--- config.mk ---
export PLATFORM = asap7
export DESIGN_NAME = core_issue_ctrl
export DESIGN_NICKNAME = d
export VERILOG_FILES = /design/src/rtl/core_issue_ctrl.sv
export SDC_FILE = /design/constraint.sdc
export NUM_CORES = 1
export LEC_CHECK = 0
export ABC_CLOCK_PERIOD_IN_PS = 1580
export BUFFER_PORTS_ARGS = -buffer_cell BUFx2_ASAP7_75t_R
export CAP_MARGIN = 20
export CORE_UTILIZATION = 45
export CORNER = WC
export CTS_CLUSTER_DIAMETER = 25
export DETAILED_ROUTE_END_ITERATION = 10
export PLACE_DENSITY_LB_ADDON = 0.12
export SETUP_SLACK_MARGIN = 2.0
export SLEW_MARGIN = 10
export SYNTH_ARGS = -nofsm -noshare
export SYNTH_HDL_FRONTEND = slang
export SYNTH_SLANG_ARGS = --single-unit
--- constraint.sdc ---
# times in ps, capacitances in fF
create_clock -name clk -period 1580 [get_ports clk]
set_input_delay 474 -clock clk [delete_from_list [all_inputs] [get_ports clk]]
set_output_delay 474 -clock clk [all_outputs]
set_load 1 [all_outputs]
--- src/rtl/core_issue_ctrl.sv ---
// core_issue_ctrl: in-order 2-wide issue decision for the backend.
// Consumes the frontend's decoded window, tracks long-latency writers in a
// register busy-scoreboard, and registers the issued group for execute.
module core_issue_ctrl #(
    parameter int REG_NUM  = 32,
    parameter int REG_W    = 5,
    parameter int WB_PORTS = 2
) (
    input  logic                               clk,
    input  logic                               rst_n,
    input  logic                               flush_i,
    input  logic [1:0]                         inst_valid_i,
    input  logic [1:0][1:0][REG_W-1:0]         r_reg_i,
    input  logic [1:0][REG_W-1:0]              w_reg_i,
    input  logic [1:0]                         long_lat_i,
    input  logic [1:0]                         single_i,
    input  logic                               ex_ready_i,
    input  logic [WB_PORTS-1:0]                wb_valid_i,
    input  logic [WB_PORTS-1:0][REG_W-1:0]     wb_reg_i,
    output logic [1:0]                         issue_o,
    output logic [1:0]                         ex_valid_o,
    output logic [REG_NUM-1:0]                 sb_busy_o
);

    logic [REG_NUM-1:0] sb_busy;
    logic [REG_NUM-1:0] sb_next;
    logic [REG_NUM-1:0] wb_hit;
    logic [REG_NUM-1:0] eff_busy;
    logic [1:0]         ex_valid;
    logic [1:0]         hz;
    logic               pair_dep;

    // A nonzero register is busy unless a writeback for it arrives this cycle.
    function automatic logic reg_busy(input logic [REG_NUM-1:0] busy_vec,
                                      input logic [REG_W-1:0]   idx);
        return (idx != '0) && busy_vec[idx];
    endfunction

    // Decode this cycle's writebacks into a per-register hit vector.
    always_comb begin
        // NOTE: every always_comb output gets a default first so no path leaves it unassigned (no latch).
        wb_hit = '0;
        for (int k = 0; k < WB_PORTS; k++) begin
            if (wb_valid_i[k]) wb_hit[wb_reg_i[k]] = 1'b1;
        end
    end

    assign eff_busy = sb_busy & ~wb_hit;

    // Per-slot RAW/WAW hazards against the scoreboard, plus the intra-pair dependency.
    always_comb begin
        for (int p = 0; p < 2; p++) begin
            hz[p] = reg_busy(eff_busy, r_reg_i[p][0])
                  | reg_busy(eff_busy, r_reg_i[p][1])
                  | reg_busy(eff_busy, w_reg_i[p]);
        end
        pair_dep = (w_reg_i[0] != '0) &&
                   ((w_reg_i[0] == r_reg_i[1][0]) ||
                    (w_reg_i[0] == r_reg_i[1][1]) ||
                    (w_reg_i[0] == w_reg_i[1]));
    end

    // Issue acknowledge: slot1 can only go together with slot0.
    always_comb begin
        issue_o[0] = rst_n & inst_valid_i[0] & ex_ready_i & ~flush_i & ~hz[0];
        issue_o[1] = issue_o[0] & inst_valid_i[1] & ~single_i[0] & ~single_i[1]
                   & ~hz[1] & ~pair_dep;
    end

    // Next scoreboard: writebacks clear first, then issuing long-latency writers set.
    always_comb begin
        sb_next = sb_busy & ~wb_hit;
        for (int p = 0; p < 2; p++) begin
            if (issue_o[p] && long_lat_i[p] && (w_reg_i[p] != '0))
                sb_next[w_reg_i[p]] = 1'b1;
        end
        sb_next[0] = 1'b0;
    end

    // Scoreboard and execute-stage issue register; flush leaves the scoreboard intact.
    always_ff @(posedge clk) begin
        // NOTE: sequential state uses non-blocking assignments so all registers update from pre-edge values.
        if (!rst_n) begin
            sb_busy  <= '0;
            ex_valid <= '0;
        end else begin
            sb_busy <= sb_next;
            if (flush_i)         ex_valid <= 2'b00;
            else if (ex_ready_i) ex_valid <= issue_o;
        end
    end

    assign ex_valid_o = ex_valid;
    assign sb_busy_o  = sb_busy;

    // The frontend window is packed from slot0; a lone slot1 is illegal.
    a_no_lone_slot1: assert property (@(posedge clk) disable iff (!rst_n)
                                      inst_valid_i != 2'b10);
    // Issue stays in order.
    a_no_issue_10: assert property (@(posedge clk) disable iff (!rst_n)
                                    issue_o != 2'b10);

endmodule

Word level (Yosys, flattened, before mapping) --
Cells that the tools add are included.
Cells by class: magnitude comparators 12, equality and inequality tests 3, multiplexer cells 24, bitwise gates (word level) 25, reduce and logical (&&, ||, !) cells 24
Operator list (count):
- $mux 32 | 4
- $or 32x32->32 | 3
- $lt 5x6->1 const B | 8
- $and 32x32->32 | 1
- $not 32->32 | 1
- $bmux 1 s5 | 6
- $reduce_bool 5->1 | 6
- $demux 1 s5 | 4
- $ge 5x1->1 const B | 4
- $eq 5x5->1 | 3
- $logic_and 1x1->1 | 15
- $mux 1 | 10
- $and 1x1->1 | 9
- $not 1->1 | 7
- $or 1x1->1 | 4
- $logic_or 1x1->1 | 2
- $reduce_or 2->1 | 1
Word-level totals: register bits 34, input bits 52, logic and storage cells 91

Longest topological paths before layout --
Gate-level depths: netlist (run 1).
depth after elaboration 24, gate-level depth with buffers 13, gate-level depth less buffers 9

Worst setup path after synthesis (run 1) --
OpenSTA, ideal clock, no wires.
path type in2out, start input wb_reg_i[9] in the netlist's numbering, end output issue_o[1], data arrival time 976.2 ps, data required time 1106.0 ps, setup slack 129.8 ps, stages 11, cells stage by stage BUFx6f AND2x4 AND4x1 OR3x1 AO33x2 OR3x1 OR5x1 OA211x2 AND2x4 BUFx12f AND2x2
On the way: longest elaborated chain between the ends 20, elaborated cells on any way between the ends 39
RTL lines:
- from (decl) | line 19 | input logic [WB_PORTS-1:0][REG_W-1:0] wb_reg_i,
- $lt 5x6->1 (implied by the code) / $ge 5x1->1 (equally long branches) | line 44 | if (wb_valid_i[k]) wb_hit[wb_reg_i[k]] = 1'b1;
- $logic_and 1x1->1 (implied by the code) | line 44
- $mux 1 (implied by the code) | line 44
- $demux 1 s5 * | line 44
- $or 32x32->32 (no source line) *
- $mux 32 * | line 44
- $not 32->32 * | line 48 | assign eff_busy = sb_busy & ~wb_hit;
- $and 32x32->32 * | line 48
- $bmux 1 s5 | line 36 | return (idx != '0) && busy_vec[idx];
- $mux 1 (implied by the code) | line 36
- $logic_and 1x1->1 | line 36
- $or 1x1->1 | line 54 | | reg_busy(eff_busy, r_reg_i[p][1])
- $or 1x1->1 | line 55 | | reg_busy(eff_busy, w_reg_i[p]);
- $not 1->1 | line 65 | issue_o[0] = rst_n & inst_valid_i[0] & ex_ready_i & ~flush_i & ~hz[0];
- $and 1x1->1 | line 65
- $and 1x1->1 (3 in series) | line 66 | issue_o[1] = issue_o[0] & inst_valid_i[1] & ~single_i[0] & ~single_i[1]
- $and 1x1->1 * (2 in series) | line 67 | & ~hz[1] & ~pair_dep;
- to (decl) | line 20 | output logic [1:0] issue_o,
Mark *: on every way between the ends. The rest lies on a longest branch, timed or not. The select of a mux whose other input is x is not followed.

Worst setup path after layout (run 1) --
start input wb_reg_i[2] in the netlist's numbering, end output issue_o[1]
On the way: longest elaborated chain between the ends 21, elaborated cells on any way between the ends 40
RTL lines (line):
- $lt 5x6->1 (implied by the code) / $ge 5x1->1 (equally long branches) | 44
- $logic_and 1x1->1 (implied by the code) | 44
- $mux 1 (implied by the code) | 44
- $demux 1 s5 * | 44
- $mux 32 * | 44
- $or 32x32->32 (no source line)
- $mux 32 * | 44
- $not 32->32 * | 48
- [2 not listed]
- $mux 1 (implied by the code) | 36
- $logic_and 1x1->1 | 36
- $or 1x1->1 | 54
- $or 1x1->1 | 55
- $not 1->1 | 65
- $and 1x1->1 | 65
- $and 1x1->1 (3 in series) | 66
- $and 1x1->1 * (2 in series) | 67
Marked as above.

==> flow_summary.ini, run 1 <==
[power_and_ir_drop]
power.density_nw_per_um2 = 666
ir_drop_mv = 0.368
clkPwrFrac_pct = 23.0
switching_power_uw = 20.5
power.share.combinational_pct = 42.1
p_seq_share_pct = 34.9
intPower_uw = 34.5
sw_frac_of_total_pct = 36.6
cellLeakagePower_nw = 1030
power_uw = 56.0

[setup_path]
cp.required_ps = 1106
reg2reg_from = sb_busy_o[1]$_SDFF_PN0_
startpoint = wb_reg_i[2]
cp-start-kind = input pin
endpoint_kind = output pin
crit_type = in -> out
worstPathMaxFanout = 15
arrival_ps = 1064

[timing]
hold_ws_ps = 113
rsz0062_at_grt = false
setup_viol = 0
clock.fmax_ghz = 0.650
finalCritPeriodShare_pct = 97.3
finClkSkew_ps = 6.02
slew_headroom_pct = 32.7
layout_setup_ws_ps = 41.9
setup_tns_ps = 0
period_needed_ps = 1538
final-hold-violation-count = 0
drv_slew = 0
worstMarginPinSlew_ps = 215

[die]
coreArea_um2 = 178
die-area_um2 = 241
die_h_um = 15.5
dieWidth_um = 15.5
row_count = 49
io_pins = 88
start_util_pct = 46.2

[clock_network]
numCtsBuffers = 5
cts_setup_buffers = 0
insertion_delay_ps = 82
cts.htree.levels = 2
root_buffer = BUFx4
clk_pin_slew_worst_paths_ps = 32
cts.sinks = 33
cts.path.max_buffers = 2
cts_tree = done
cts-resized-gates = 0
ctsHoldBuffers = 0

[yosys]
synth.top_cell.area_share_pct = 11.7
synthXorXnorAreaFrac_pct = 2.93
synthDistinctLibCells = 46
async_flop_share_pct = 0
synth_comb_area_leader = simple AND/OR/NAND/NOR gates
yosys_warnings = 1
syn_inst = 764
ys.flop_type = DFFHQNx1
synth_compound_area_share_pct = 31.5
seq_area_frac_synth_pct = 11.7
synth_nets = 816
synth_area_leader_cell = DFFHQNx1
synth_area_leaders = DFFHQNx1 (12%), AND5x1 (7.2%), OA211x2 (5.5%)
synth_seq_cells = 33
synth-adder-area-share_pct = 0
syn_area_um2 = 82.2
yosys.area_share.simple_pct = 37.9
avgSynthCellArea_um2 = 0.108

[detailed_routing]
antenna_left = 0
drt_iter0_drc = 389
wirelength_um = 3070
via_per_inst = 9.82
remaining_drc_errors = 0
routedWlPerCell_um = 3.51
dr.pass1.iters = 4
num_vias = 8589

[cells_and_area]
syn2layout_area_growth_pct = 2.16
antenna_cells = 0
final_nets = 828
drive_above_1_share_pct = 35.0
fin_area_um2 = 84.0
final_cell_mix = INVx1 (99), BUFx2 (94), AND5x1 (51)
layout_commonest_cell = INVx1

[hold_path]
hold_start = ex_valid_o[1]$_SDFFE_PP0P_
hp-class = reg -> reg

[global_route]
grt_pass1_vias = 7127
grt_max_degree = 43
grt_use_total_pct = 14.7
grt_pass1_wl_um = 4350
globalRouteOverflowTotal = 0

[placement]
io_buffers = 86
place_congestion = 0.685
placed_area_um2 = 83.2
dpl.hpwl_um = 2360
dpl_worst_slack_ps = 54.8

[run]
cap_viol_max_count = 0

[run_status]
status = finished, final reports clean
[layout make-up]
type,instances,area [µm²]
well taps,98,2.86
clock inverters,1,0.0729
multi-input cells,541,59.5
tie cells,1,0.0437
clock buffers,7,0.700
flip-flops and latches,33,9.62
repair buffers,93,6.78
inverters,101,4.48
fillers,1033,93.9
[state kept, by name (all words and copies together) (netlist names)]
signal	cells
sb_busy_o	31
ex_valid_o	2
[through the flow]
stage | std cells | util [%]
finish | 875 | 47.2
global route | 875 | 47.2
CTS | 875 | 47.2
detailed placement | 867 | 46.8
global placement | 867 | 46.8
floorplan | 764 | -
[power by group through the flow]
stage                     Sequential [mW]  Clock (mW)  Combinational [mW]
after floorplan                    0.0203           0              0.0204
after global placement             0.0203           0              0.0227
after detailed placement           0.0203           0              0.0228
after CTS                          0.0195      0.0129              0.0229
after global routing               0.0195      0.0136              0.0241
final                              0.0195      0.0129              0.0236
[Yosys cell counts, types with 3 or more instances]
library cell and count:
BUFx2 38, AND4x2 8, AND2x2 38, BUFx6f 15, AO22x1 16, AND4x1 20
XOR2x2 15, DFFHQNx1 33, OR5x1 10, AO221x1 22, NAND2x1 21, OR3x1 43
AO33x2 4, OAI21x1 3, AO31x2 4, BUFx12f 3, OA211x2 39, NOR2x1 22
AND5x1 51, BUFx3 28, AND3x1 43, OA21x2 29, INVx1 99, OA22x2 5
AND2x4 8, OR4x1 39, AOI221x1 4, AO21x1 43, AO32x1 30, OA31x2 3
OR2x2 5
[critical path, cell delays in order]
cell and delay [ps]:
BUFx2 51, INVx1 53, AND3x1 47, AO221x1 79, OA211x2 66, OR5x1 73
AO21x1 40, OA211x2 76, AND2x4 41, AND2x2 28, BUFx2 29
[routing by layer]
metal	vias to the layer above	global-route usage, %	routed length, µm
M3	1080	28.0	1380
M4	150	5.91	517
M6	0	0	0
M7	-	0	0
M5	0	4.57	160
M1	2952	-	-
M2	4407	33.2	1020
[logic make-up after synthesis]
logic type | count (synthesis)
buffers and inverters | 189
XOR/XNOR | 15
AO/OA/AOI/OAI | 211
AND/OR/NAND/NOR | 315
flip-flops | 33
other | 1
[final timing paths]
path	endpoint	cells after the start	slack [ps]
min	ex_valid_o[1]$_SDFFE_PP0P_	2	113
max reg2reg	sb_busy_o[27]$_SDFF_PN0_	8	894
min reg2reg	ex_valid_o[1]$_SDFFE_PP0P_	2	113
max	issue_o[1]	11	42
No activity file was read; power rests on OpenSTA's default activity.
==> inputs of run 2 (changes only) <==
--- a/config.mk
+++ b/config.mk
@@ -8,7 +8,7 @@
 export ABC_CLOCK_PERIOD_IN_PS = 1580
 export BUFFER_PORTS_ARGS = -buffer_cell BUFx2_ASAP7_75t_R
 export CAP_MARGIN = 20
-export CORE_UTILIZATION = 45
+export CORE_UTILIZATION = 37
 export CORNER = WC
 export CTS_CLUSTER_DIAMETER = 25
 export DETAILED_ROUTE_END_ITERATION = 10
==> flow_summary.ini, run 2 (synthesis results as in run 1) <==
[run_status]
status = finished, final reports clean

[clock_network]
cts_tree = done
cts-resized-gates = 0
numCtsBuffers = 5
cts.path.max_buffers = 2
root_buffer = BUFx4
cts_setup_buffers = 0
cts.sinks = 33
insertion_delay_ps = 82
clk_pin_slew_worst_paths_ps = 34
cts.htree.levels = 2
ctsHoldBuffers = 0

[setup_path]
cp_slowest_cell = AO221x1
r2r_end = sb_busy_o[13]$_SDFF_PN0_
rr_worst_depth = 8
path_buf_inv = 3
endpoint_kind = output pin
reg2reg_from = sb_busy_o[16]$_SDFF_PN0_
cp.required_ps = 1106
path_delay_family = compound AO/OA/AOI/OAI gates
critical_path.max_stage_delay_ps = 82
cp_cell_sequence = BUFx2 > INVx1 > AND3x1 > AO221x1 > OA211x2 > OR5x1 > AO21x1 > OA211x2 > AND2x4 > AND2x2 > BUFx2
rrSetupSlack_ps = 893
arrival_ps = 1071
worstPathMaxFanout = 15
cp-start-kind = input pin
crit_type = in -> out

[placement]
placed_area_um2 = 83.7
place_congestion = 0.687
placed_cells = 879
dpl.hpwl_um = 2500
io_buffers = 86

[global_route]
grt_max_degree = 43
grt_pass1_vias = 7258
grt_pass1_wl_um = 4550
globalRouteOverflowTotal = 0
grt_use_total_pct = 13.2

[timing]
setup_tns_ps = 0
clock.fmax_ghz = 0.647
finClkSkew_ps = 5.39
finalCritPeriodShare_pct = 97.8
period_needed_ps = 1545
setup_viol = 0
slew_headroom_pct = 32.9
drv_slew = 0
final-hold-violation-count = 0
worstMarginPinSlew_ps = 215
rsz0062_at_grt = false

[die]
dieWidth_um = 16.9
die_h_um = 16.9
die-area_um2 = 286
io_pins = 88
row_count = 54
coreArea_um2 = 217
start_util_pct = 38.0

[cells_and_area]
final_nets = 830
largest_reg_flops = 31
drive_above_1_share_pct = 35.2
final_util_pct = 39.0
antenna_cells = 0
fin_area_um2 = 84.5
final_cell_mix = INVx1 (99), BUFx2 (95), AND5x1 (51)
syn2layout_area_growth_pct = 2.80
finalNonFillerCells = 887
layout_commonest_cell = INVx1

[power_and_ir_drop]
power_uw = 57.8
power.density_nw_per_um2 = 684
cellLeakagePower_nw = 1030
ir_drop_mv = 0.294

[detailed_routing]
drt_iter0_drc = 345
wirelength_um = 3300
num_vias = 8711
via_per_inst = 9.82
dr.pass1.iters = 6
antenna_left = 0
routedWlPerCell_um = 3.72
remaining_drc_errors = 0

[hold_path]
hold_start = ex_valid_o[1]$_SDFFE_PP0P_
min_to = ex_valid_o[1]$_SDFFE_PP0P_
holdPathStages = 2
hp-class = reg -> reg

[run]
cap_viol_max_count = 0
run 2: cell count changes in the layout (fill, tap and decap cells not counted):
cell    previous run  this run
BUFx10             0         1
BUFx4f             1         0
INVx3              1         2
BUFx2             94        95
run 2: worst min-delay path, delay by kind of cell, from the launching register on:
family	cells	cell delay (ps)
DFF	1	81
AOI/OAI and AO/OA	1	38
and+or+nand+nor	1	17
run 2: area by class of cell:
| type | instances | area [µm²] |
|---|---|---|
| timing repair buffer | 95 | 6.93 |
| fill | 1162 | 132 |
| tap | 108 | 3.15 |
| tie | 1 | 0.0437 |
| sequential | 33 | 9.62 |
| clock buffer | 6 | 0.714 |
| multi-input combinational | 541 | 59.5 |
| clock inverter | 2 | 0.146 |
| inverter | 101 | 4.48 |
run 2: where the power goes:
part           leakage, nW  switching, mW  internal, mW
sequential            82.5      0.0000182        0.0194
combinational          934         0.0140       0.00904
clock                 14.6        0.00737       0.00695
run 2: routing by layer:
| layer | track usage, % | vias to the layer above | routed length (µm) |
|---|---|---|---|
| M4 | 5.45 | 142 | 523 |
| M1 | - | 2956 | - |
| M3 | 25.3 | 1017 | 1500 |
| M5 | 3.86 | 6 | 144 |
| M7 | 0 | - | 0 |
| M2 | 29.8 | 4590 | 1130 |
| M6 | 0 | 0 | 2 |
run 2: worst max-delay path by stage:
stage | from | endpoint | slack (ps) | depth (start not counted)
6_report | wb_reg_i[2] | issue_o[1] | 35 | 11
3_5_place_dp | wb_reg_i[2] | issue_o[1] | 50 | 11
5_1_grt | wb_reg_i[2] | issue_o[1] | 34 | 11
4_1_cts | wb_reg_i[2] | issue_o[1] | 49 | 11
2_1_floorplan | wb_reg_i[9] | issue_o[1] | 130 | 11
3_3_place_gp | wb_reg_i[2] | issue_o[1] | 57 | 11
run 2: through the flow:
stage          setup slack [ps]  hold slack, ps
2_1_floorplan               130             132
4_1_cts                    49.2             113
3_3_place_gp               56.9             111
3_5_place_dp               49.7             112
6_report                   34.6             113
5_1_grt                    34.2             117
